<file path="src/rtl/clock_pkg.sv">
// rtl/clock_pkg.sv - shared calendar constants, FSM state type and month-length helper
//
// Shared by the month counter (months) and the day counter.
//   JAN..DEC, MONTH_MAX : month encodings (1..12) and the wrap point
//   month_state_t       : month counter FSM states
//   days_in_month()     : 28/29/30/31 from month and the two year LSBs
package clock_pkg;

    localparam logic [5:0] JAN       = 6'd1;
    localparam logic [5:0] FEB       = 6'd2;
    localparam logic [5:0] MAR       = 6'd3;
    localparam logic [5:0] APR       = 6'd4;
    localparam logic [5:0] MAY       = 6'd5;
    localparam logic [5:0] JUN       = 6'd6;
    localparam logic [5:0] JUL       = 6'd7;
    localparam logic [5:0] AUG       = 6'd8;
    localparam logic [5:0] SEP       = 6'd9;
    localparam logic [5:0] OCT       = 6'd10;
    localparam logic [5:0] NOV       = 6'd11;
    localparam logic [5:0] DEC       = 6'd12;
    localparam logic [5:0] MONTH_MAX = DEC;

    typedef enum logic [1:0] {
        S_RUN   = 2'd0,
        S_SET   = 2'd1,
        S_CLAMP = 2'd2
    } month_state_t;

    // Years 00..99 of one century: every year with LSBs 00 is a leap year.
    // Illegal month codes fall into the 31-day default.
    function automatic logic [5:0] days_in_month(input logic [5:0] month,
                                                 input logic [1:0] year_lsb2);
        logic [5:0] days;
        case (month)
            FEB:                days = (year_lsb2 == 2'b00) ? 6'd29 : 6'd28;
            APR, JUN, SEP, NOV: days = 6'd30;
            default:            days = 6'd31;
        endcase
        return days;
    endfunction

endpackage

</file>
<file path="src/rtl/month_len_lut.sv">
// rtl/month_len_lut.sv - combinational month/year to days-in-month lookup
//
// Ports:
//   month_i     [5:0] month, 1..12
//   year_lsb2_i [1:0] two LSBs of the year (00 = leap year)
//   days_o      [5:0] 28, 29, 30 or 31
module month_len_lut
    import clock_pkg::*;
(
    input  logic [5:0] month_i,
    input  logic [1:0] year_lsb2_i,
    output logic [5:0] days_o
);

    always_comb begin
        days_o = days_in_month(month_i, year_lsb2_i);
    end

endmodule

</file>
<file path="src/rtl/months.sv">
// rtl/months.sv - month counter for the century clock (run advance, setup stepping, day clamp)
//
// Optional build macro MONTHS_BCD_OUT_EN adds the registered BCD output month_bcd.
//
// Ports:
//   clk, rst        clock and asynchronous active-high reset
//   display         0 = run mode, 1 = setup/display mode
//   setup_month     active-low month-field select while in setup
//   done_day        day rollover strobe from the day counter
//   inc_dec_month   setup step direction, 1 = up, 0 = down
//   tick            debounced button strobe
//   curr_day        current day 1..31
//   curr_year       current year 0..99
//   month           current month 1..12
//   done_month      one-cycle year-advance strobe
//   day_clamp_req   one-cycle request for the day counter to load day_clamp_val
//   day_clamp_val   days in the current month
//   month_bcd       (MONTHS_BCD_OUT_EN only) two-digit BCD month
module months
    import clock_pkg::*;
#(
    parameter int MONTH_RST = 1
) (
    input  logic       clk,
    input  logic       rst,
    input  logic       display,
    input  logic       setup_month,
    input  logic       done_day,
    input  logic       inc_dec_month,
    input  logic       tick,
    input  logic [5:0] curr_day,
    input  logic [6:0] curr_year,
    output logic [5:0] month,
    output logic       done_month,
    output logic       day_clamp_req,
`ifdef MONTHS_BCD_OUT_EN
    output logic [7:0] month_bcd,
`endif
    output logic [5:0] day_clamp_val
);

    localparam logic [5:0] RST_MONTH = 6'(MONTH_RST);

    month_state_t state_q, state_d;
    logic [5:0]   month_q, month_d;
    logic         done_month_q, done_month_d;
    logic         clamp_req_q, clamp_req_d;
    logic [5:0]   clamp_val_q, clamp_val_d;
    logic [5:0]   month_days;
    logic         month_illegal;
    logic         set_step;

    // Only the leap-year LSBs matter for month length.
    logic unused_year_bits;
    assign unused_year_bits = &{1'b0, curr_year[6:2]};

    month_len_lut u_month_len_lut (
        .month_i     (month_q),
        .year_lsb2_i (curr_year[1:0]),
        .days_o      (month_days)
    );

    assign month_illegal = (month_q == 6'd0) || (month_q > MONTH_MAX);
    assign set_step      = !setup_month && tick;

    // State register
    always_ff @(posedge clk or posedge rst) begin
        if (rst) begin
            state_q <= S_RUN;
        end else begin
            state_q <= state_d;
        end
    end

    // Next-state logic. Leaving setup goes through S_CLAMP so a day made
    // illegal by a year change in setup gets corrected.
    always_comb begin
        state_d = state_q;
        case (state_q)
            S_RUN:   state_d = display ? S_SET : S_RUN;
            S_SET:   state_d = (!display || set_step) ? S_CLAMP : S_SET;
            S_CLAMP: state_d = display ? S_SET : S_RUN;
            default: state_d = S_RUN;
        endcase
    end

    // Datapath / output next-state logic
    always_comb begin
        month_d      = month_q;
        done_month_d = 1'b0;
        clamp_req_d  = 1'b0;
        clamp_val_d  = month_days;
        if (month_illegal) begin
            // Corrupted month recovers silently, no year strobe.
            month_d = JAN;
        end else begin
            case (state_q)
                S_RUN: begin
                    if (done_day) begin
                        if (month_q == MONTH_MAX) begin
                            month_d      = JAN;
                            done_month_d = 1'b1;
                        end else begin
                            month_d = month_q + 6'd1;
                        end
                    end
                end
                S_SET: begin
                    if (set_step) begin
                        if (inc_dec_month) begin
                            month_d = (month_q == MONTH_MAX) ? JAN : month_q + 6'd1;
                        end else begin
                            month_d = (month_q == JAN) ? MONTH_MAX : month_q - 6'd1;
                        end
                    end
                end
                S_CLAMP: begin
                    // month_q already holds the new month here.
                    clamp_req_d = (curr_day > month_days);
                end
                default: begin
                    month_d = month_q;
                end
            endcase
        end
    end

    always_ff @(posedge clk or posedge rst) begin
        if (rst) begin
            month_q      <= RST_MONTH;
            done_month_q <= 1'b0;
            clamp_req_q  <= 1'b0;
            clamp_val_q  <= 6'd31;
        end else begin
            month_q      <= month_d;
            done_month_q <= done_month_d;
            clamp_req_q  <= clamp_req_d;
            clamp_val_q  <= clamp_val_d;
        end
    end

    assign month         = month_q;
    assign done_month    = done_month_q;
    assign day_clamp_req = clamp_req_q;
    assign day_clamp_val = clamp_val_q;

`ifdef MONTHS_BCD_OUT_EN
    function automatic logic [7:0] to_bcd(input logic [5:0] m);
        logic [5:0] ones;
        logic [7:0] bcd;
        if (m >= 6'd10) begin
            ones = m - 6'd10;
            bcd  = {4'h1, ones[3:0]};
        end else begin
            bcd  = {4'h0, m[3:0]};
        end
        return bcd;
    endfunction

    logic [7:0] month_bcd_q;

    // Loaded from month_d so it changes on the same edge as month.
    always_ff @(posedge clk or posedge rst) begin
        if (rst) begin
            month_bcd_q <= to_bcd(RST_MONTH);
        end else begin
            month_bcd_q <= to_bcd(month_d);
        end
    end

    assign month_bcd = month_bcd_q;
`endif

endmodule

</file>
<file path="config.mk">
export PLATFORM = asap7
export DESIGN_NAME = months
export DESIGN_NICKNAME = d
export VERILOG_FILES = /design/src/rtl/clock_pkg.sv /design/src/rtl/month_len_lut.sv /design/src/rtl/months.sv
export SDC_FILE = /design/constraint.sdc
export NUM_CORES = 1
export LEC_CHECK = 0
export BUFFER_PORTS_ARGS = -buffer_cell BUFx3_ASAP7_75t_R
export CAP_MARGIN = 30
export CORE_MARGIN = 1.2
export CORE_UTILIZATION = 53
export CORNER = TC
export CTS_BUF_LIST = BUFx16f_ASAP7_75t_R
export DETAILED_ROUTE_END_ITERATION = 10
export HOLD_SLACK_MARGIN = 6.0
export PLACE_DENSITY_LB_ADDON = 0.25
export SLEW_MARGIN = 0
export SYNTH_ARGS = -nofsm -noshare
export SYNTH_HDL_FRONTEND = slang
export SYNTH_SLANG_ARGS = --single-unit
</file>
<file path="constraint.sdc">
# times in ps, capacitances in fF
create_clock -name clk -period 510 [get_ports clk]
set_clock_uncertainty 20 [all_clocks]
set_input_delay 51 -clock clk [delete_from_list [all_inputs] [get_ports clk]]
set_output_delay 51 -clock clk [all_outputs]
set_load 2 [all_outputs]
</file>
### Word-level counts from Yosys, hierarchy flattened

Index checks and enable logic that the tools add are counted.

* bits of input ports: 20
* output and inout bits: 14
* register bits: 16
* logic and storage cells: 50

* muxes and demuxes: 18
* add/subtract/negate cells: 2
* $lt $le $gt $ge: 2
* reductions and logical operators: 12
* equal/unequal tests: 11

Operators with widths (number)
* 6-bit 2-to-1 mux: 6
* 6-bit case mux with 2 select lines: 2
* 6-bit by 4-bit == test with 1-bit output, second input constant: 3
* 6-bit by 3-bit == test with 1-bit output, second input constant: 2
* 1-bit 2-to-1 mux: 8
* 6-bit by 1-bit adder with 6-bit output, second input constant: 1
* 6-bit by 1-bit == test with 1-bit output, second input constant: 1
* 6-bit by 2-bit == test with 1-bit output, second input constant: 1
* 6-bit by 4-bit > comparator with 1-bit output, second input constant: 1
* 6-bit > comparator: 1
* 6-bit zero test: 1
* 3-bit != test, second input constant: 2
* 6-bit by 1-bit subtractor with 6-bit output, second input constant: 1
* 2-bit zero test: 2
* 2-bit case mux with 2 select lines: 1
* 4-bit OR reduction: 1
* 3-bit AND reduction: 1
* 3-bit nonzero test: 1
* 2-bit by 1-bit == test with 1-bit output, second input constant: 1
* 2-bit == test, second input constant: 1
* 1-bit zero test: 2
* 1-bit logical OR: 2
* 2-bit 2-to-1 mux: 1
* 2-bit OR reduction: 1
* 1-bit logical AND: 1

### Logic depth before layout (Yosys ltp)

Gate-level depths: netlist (run 1).

* depth after elaboration: 6
* mapped depth: 6
* gate-level depth less buffers: 5

### By module

Synthesis (run 1) repeated with hierarchy kept, for this count alone.

* cell total of the unflattened synthesis: 114
* area, all modules: 14.186 sq um

Modules (own cells, without submodules)
* months: times used 1, seq. area each 5.307 sq um, cells each 99, area an instance 12.991 sq um
* month_len_lut: times used 1, seq. area each 0.000 sq um, cells each 15, area an instance 1.196 sq um

### Worst setup path before layout (run 1)

OpenSTA, ideal clock, no wires.

* path kind: flip-flop to flip-flop
* from: reg state_q[0]
* to: reg month_q[3], in the netlist month[3]
* required time: 481.5 ps
* clock period less this slack: 241.1 ps
* stages on the path, launching flop included: 6
* arrival: 212.6 ps
* slack: 268.9 ps
* setup time: 8.5 ps
* path buffers: 0
* path through: DFFASRHQNx1 > AND2x2 > AO31x2 > AND2x2 > AO32x1 > AO222x2

* cells in the longest elaborated chain, start to end: 3
* elaborated cells on any way between the ends: 8
* classes of those cells: 3 x eq/ne; 2 x mux; 3 x reduce/logical

Ends and longest elaborated chain
* start, declared: line months.sv:44 `month_state_t state_q, state_d;`
* start signal, assigned: line months.sv:71 `state_q <= state_d;`
* 2-bit by 1-bit == test with 1-bit output / 2-bit zero test (equally long branches): line months.sv:97 `case (state_q)`
* 3-bit != test (no line) (tied with other cells)
* 3-bit AND reduction (no line) / 6-bit 2-to-1 mux (equally long branches)
* end signal, assigned: line months.sv:135 `month_q <= month_d;`
* end, declared: line months.sv:45 `logic [5:0] month_q, month_d;`

Several ways; a longest one is shown, not always the timed one.
A chain may end at the register's enable or synchronous reset.

### Worst setup path after layout (run 1)

* from: reg month_q[0], in the netlist month[0]
* to: out month[0]

RTL lines
* end, declared: line months.sv:33 `output logic [5:0] month,`

No word-level cell between the ends.

==> run metrics, run 1 <==
Cell variety after synth=32; synth top area cells=DFFASRHQNx1 (33%), AND3x1 (6.0%), INVx1 (4.9%), BUFx2 (3.8%), BUFx6f (3.8%); dpl ws=238 ps; Total Wirelength=220 µm; Slew HR=0.647; Yosys reg bits=10; Startpoint Class=flip-flop; crit path time final=281 ps; clock sinks=10; main flop type after synthesis=DFFASRHQNx1; Fin. Hold Viols=0; cts hold-fix bufs=0; drt first-iter violations=41; crit path capture type=primary output; area delta synth->final=27.7%; core box area=19.8 µm²; share of cells above drive strength 1=0.383; Crit path required time=between 400 and 500 ps; Root Buffer=BUFx16f; RSZ-0062 raised after global routing=no; # setup viols final=0; Syn Area/Cell=roughly 0.13 µm²; initial core utilization=0.585; Die ar.=between 50 and 60 µm²; Sum Neg Setup Slack=0 ps; row count=16; clk slew on worst S/H paths=around 7.5 ps; CP max FO=12; DR vias=905; global route overflow=0; Synth top cells by count=INVx1 (13), DFFASRHQNx1 (10), AND3x1 (8), BUFx2 (6); worst-margin pin slew=113 ps; TritonRoute pass-1 iters=2; post-CTS sizing=0; post-synthesis sequential area ratio=0.327; Inserted Diodes=0; DRC Markers=0; CTS tree=done; nets@finish=between 100 and 150; cts bufs inserted=3; H-tree levels=1; final HPWL from detailed placement=roughly 170 µm; HP Class=in -> reg; IO Count=34; Peak VDD IR=roughly 4100 µV; worst-skew pair later-pin latency=about 34 ps; post-route ant nets=0; Die X=between 7 and 8 µm; vias in the first global route=862; crit share post-route=0.551; Setup Buffers After CTS=0; asr flop ratio synth=1.00; f_max=between 3000 and 4000 MHz; GP Congestion=0.461; IO buf count=22; vias per cell=5.95; WL per Instance=1.45 µm; WS Path Type=reg -> out; P_leak=11.2 nW; Synth top area share=0.327; die height=about 7.1 µm; largest net degree at the start of global routing=13; Setup WS post-layout=229 ps; Pwr per Cell Area=around 11000 mW/mm²; final slew viol count=0; Syn Inst Count=92; first-pass GRT wire length=around 360 µm; Ys Warns=1; most common cell in the netlist=INVx1; crit path DAT=210 ps; Synth Cell Area=11.6 µm²; max-cap viol count=0; status=finished clean; GRT Util Overall=0.0563; maximum clock path buffer count=2; Synth area leader=DFFASRHQNx1
registers in the layout, indices dropped and copies added, names as in the netlist:
register       cells
day_clamp_req      1
day_clamp_val      2
done_month         1
month              4
state_q            2
cell type report:
class                           instances  area (µm²)
Clock buffer                            3       0.962
Fill cell                             109        5.03
Inverter                               16       0.831
Multi-Input combinational cell         53        5.66
Sequential cell                        10        3.79
Tap cell                               32       0.933
Tie cell                               16       0.700
Timing Repair Buffer                   22        1.92
final timing paths:
kind | start | endpoint | slack, ps | cells past startpoint
worst max-delay path | month[0]$_DFFE_PP1P_ | month[0] | 229 | 2
worst min-delay path | display | state_q[0]$_DFF_PP0_ | 15 | 2
worst max register to register | month[2]$_DFFE_PP0P_ | month[1]$_DFFE_PP0P_ | 235 | 4
worst min register to register | state_q[0]$_DFF_PP0_ | day_clamp_req$_DFF_PP0_ | 64 | 1
max in group asynchronous | rst | day_clamp_val[0]$_DFF_PP1_ | 408 | 2
min in group asynchronous | rst | month[2]$_DFFE_PP0P_ | 16 | 2
stage by stage:
stage                     cells  hold slack, ps   util  power, mW  cell area (µm²)
after floorplan             106            32.4      -      0.113             12.2
after global placement      149            51.6  0.698      0.117             13.8
after detailed placement    149            52.2  0.698      0.118             13.8
after CTS                   152            15.1  0.746      0.169             14.8
after global routing        152            14.9  0.746      0.175             14.8
final                       152            15.4  0.746      0.169             14.8
layer usage:
layer | GRT usage | wire [µm]
M4 | 0.0158 | 26
M2 | 0.115 | 67
M7 | 0 | 0
M5 | 0.0530 | 24
M3 | 0.0970 | 101
M6 | 0 | 0
cell families (layout without fill, tap and decap cells):
group                     count (synthesis)  in the layout  share of synthesized area
xor gates and xnor gates                  1              1                     0.0138
and+or+nand+nor                          31             31                      0.253
buffers and inverters                    27             41                      0.177
other                                     2             16                    0.00755
DFF                                      10             10                      0.327
AOI/OAI and AO/OA                        21             21                      0.221
critical path, stage by stage, from the launching register on:
cell and delay [ps]:
DFFASRHQNx1 100, INVx1 44, BUFx3 29
power by group:
group | switching (mW) | internal (mW) | total, mW
Combinational | 0.0334 | 0.0377 | 0.0711
Sequential | 0.0175 | 0.0296 | 0.0472
Clock | 0.0105 | 0.0405 | 0.0510
layout by cell type (no fill, tap or decap), drive strengths merged, types with 2 or more instances in the layout:
cell and count:
BUF 25, INV 16, TIEHI 13, DFFASRHQN 10, AND3 8, NAND2 5
AND4 5, AND2 4, NOR2 4, AO21 4, OA21 4, OR3 4
TIELO 3, AOI21 2, OA211 2, AO32 2, OAI21 2
No activity file was read; power rests on OpenSTA's default activity.
==> run 2, diff against run 1 <==
Settings changed: CORE_UTILIZATION 53 to 49.
Clock period 510 ps to 285 ps, I/O delays scaled along.
==> run 2 against run 1 <==
  * Sequential cell count did not move
  * Die area increased by 5.4%
  * Clock power increased by 87%
  * Core utilization shrank 4.0 points
  * Combinational power up 120%
  * Register-to-register slack worse by 210 ps
  * Sequential power increased by 47%
  * Largest cell class unchanged
==> run metrics, run 2 (same netlist as run 1, synthesis figures left out) <==
vias in the first global route=between 900 and 1000; Slew HR=0.704; combinational share of power=0.482; sequential power share=0.218; crit path DAT=around 260 ps; clk slew on worst S/H paths=between 8 and 9 ps; sw frac=0.362; nets@finish=150; Inserted Diodes=0; commonest non-fill, non-tap cell in the layout=BUFx3; Root Buffer=BUFx16f; worst-skew pair later-pin latency=about 35 ps; final HPWL from detailed placement=183 µm; NetSw=115 µW; DRC Markers=0; Peak VDD IR=8180 µV; initial core utilization=0.525; cts bufs inserted=3; cell family with most CP delay=flip-flops; final core occ=0.706; internal power=203 µW; GP Congestion=between 0.4 and 0.5; Pwr Total=318 µW; max reg flops=4; share of cells above drive strength 1=0.426; IO buf count=22; Pwr per Cell Area=around 20000 mW/mm²; vias per cell=5.66; f_max=3810 MHz; Sum Neg Setup Slack=0 ps; Buf/Inv on CP=1; slowest CP cell=DFFASRHQNx1; Fin. Hold Viols=0; post-CTS sizing=0; drt first-iter violations=31; final slew viol count=0; CP cell instances=BUFx3 > AND4x2 > AOI21x1 > AND4x1 > AO21x1; WL per Instance=1.42 µm; clock sinks=10; Crit path required time=281 ps; # setup viols final=0; DR vias=923; IO Count=34; RSZ-0062 raised after global routing=no; Total Wirelength=231 µm; die height=7.26 µm; first-pass GRT wire length=392 µm; post-route ant nets=0; max-cap viol count=0; H-tree levels=1; P_leak=12.1 nW; crit path capture type=flip-flop; Die ar.=between 50 and 60 µm²; CTS tree=done; WS Path Type=reg -> reg; core box area=22.1 µm²; HP Class=in -> reg; CP max stage delay=about 90 ps; Die X=7.26 µm; CP max FO=6; area delta synth->final=34.3%; Clock power frac=0.300; Startpoint Class=flip-flop; global route overflow=0; crit path time final=around 260 ps; crit share post-route=0.921; row count=17; status=finished clean; TritonRoute pass-1 iters=3; GRT Util Overall=0.0604; worst-margin pin slew=around 95 ps; commonest non-fill, non-tap cells in the layout=BUFx3 (27), INVx1 (13), TIEHIx1 (13); maximum clock path buffer count=2; largest net degree at the start of global routing=13
run 2: metal layers:
| metal | vias up | wire length [µm] | global-route usage |
|---|---|---|---|
| M1 | 363 | - | - |
| M2 | 471 | 69 | 0.115 |
| M3 | 68 | 113 | 0.114 |
| M4 | 21 | 25 | 0.0252 |
| M5 | 0 | 23 | 0.0442 |
| M6 | 0 | 0 | 0 |
| M7 | - | 0 | 0 |
run 2: path summary, 6_finish.rpt:
check,start,to,slack (ps),cells after the start
min in group asynchronous,rst,done_month$_DFF_PP0_,10,3
max in group asynchronous,rst,day_clamp_val[1]$_DFF_PP1_,187,3
setup / recovery,month[2]$_DFFE_PP0P_,month[1]$_DFFE_PP0P_,23,5
hold / removal,display,state_q[0]$_DFF_PP0_,10,3
hold reg to reg,state_q[1]$_DFF_PP0_,day_clamp_req$_DFF_PP0_,54,2
setup reg to reg,month[2]$_DFFE_PP0P_,month[1]$_DFFE_PP0P_,23,5
run 2: worst min-delay path: stages:
cell and delay, ps:
BUFx2 15, BUFx3 17, OA21x2 16
run 2: layout make-up:
class                      instances  area [µm²]
clock buffer                       3       0.962
clock inverter                     1      0.0583
fill                             138        6.49
inverter                          16       0.831
multi-input combinational         53        5.66
sequential                        10        3.79
tap                               34       0.991
tie                               16       0.700
timing repair buffer              30        2.58
run 2: power groups by stage:
stage / sequential [mW] / clock, mW / combinational, mW
final: 0.0692 / 0.0955 / 0.153
after CTS: 0.0692 / 0.0959 / 0.154
after global routing: 0.0705 / 0.0980 / 0.163
after floorplan: 0.0607 / 0 / 0.141
after detailed placement: 0.0695 / 0 / 0.152
after global placement: 0.0695 / 0 / 0.150
run 2: stage by stage:
step | cells | cell area [µm²] | worst slack [ps] | hold WS [ps]
final | 163 | 15.6 | 22.6 | 9.69
after global routing | 163 | 15.6 | 12.3 | 9.58
after CTS | 163 | 15.6 | 24.2 | 9.25
after detailed placement | 156 | 14.3 | 26.5 | 29.6
after global placement | 156 | 14.3 | 29.7 | 29.3
after floorplan | 106 | 12.2 | 43.9 | 9.89
run 2: repair_timing:
item / 4_1_cts / 5_1_grt
setup buffers: 0 / 0
hold buffers: 3 / 0
endpoints found under the hold margin: 9 / 0
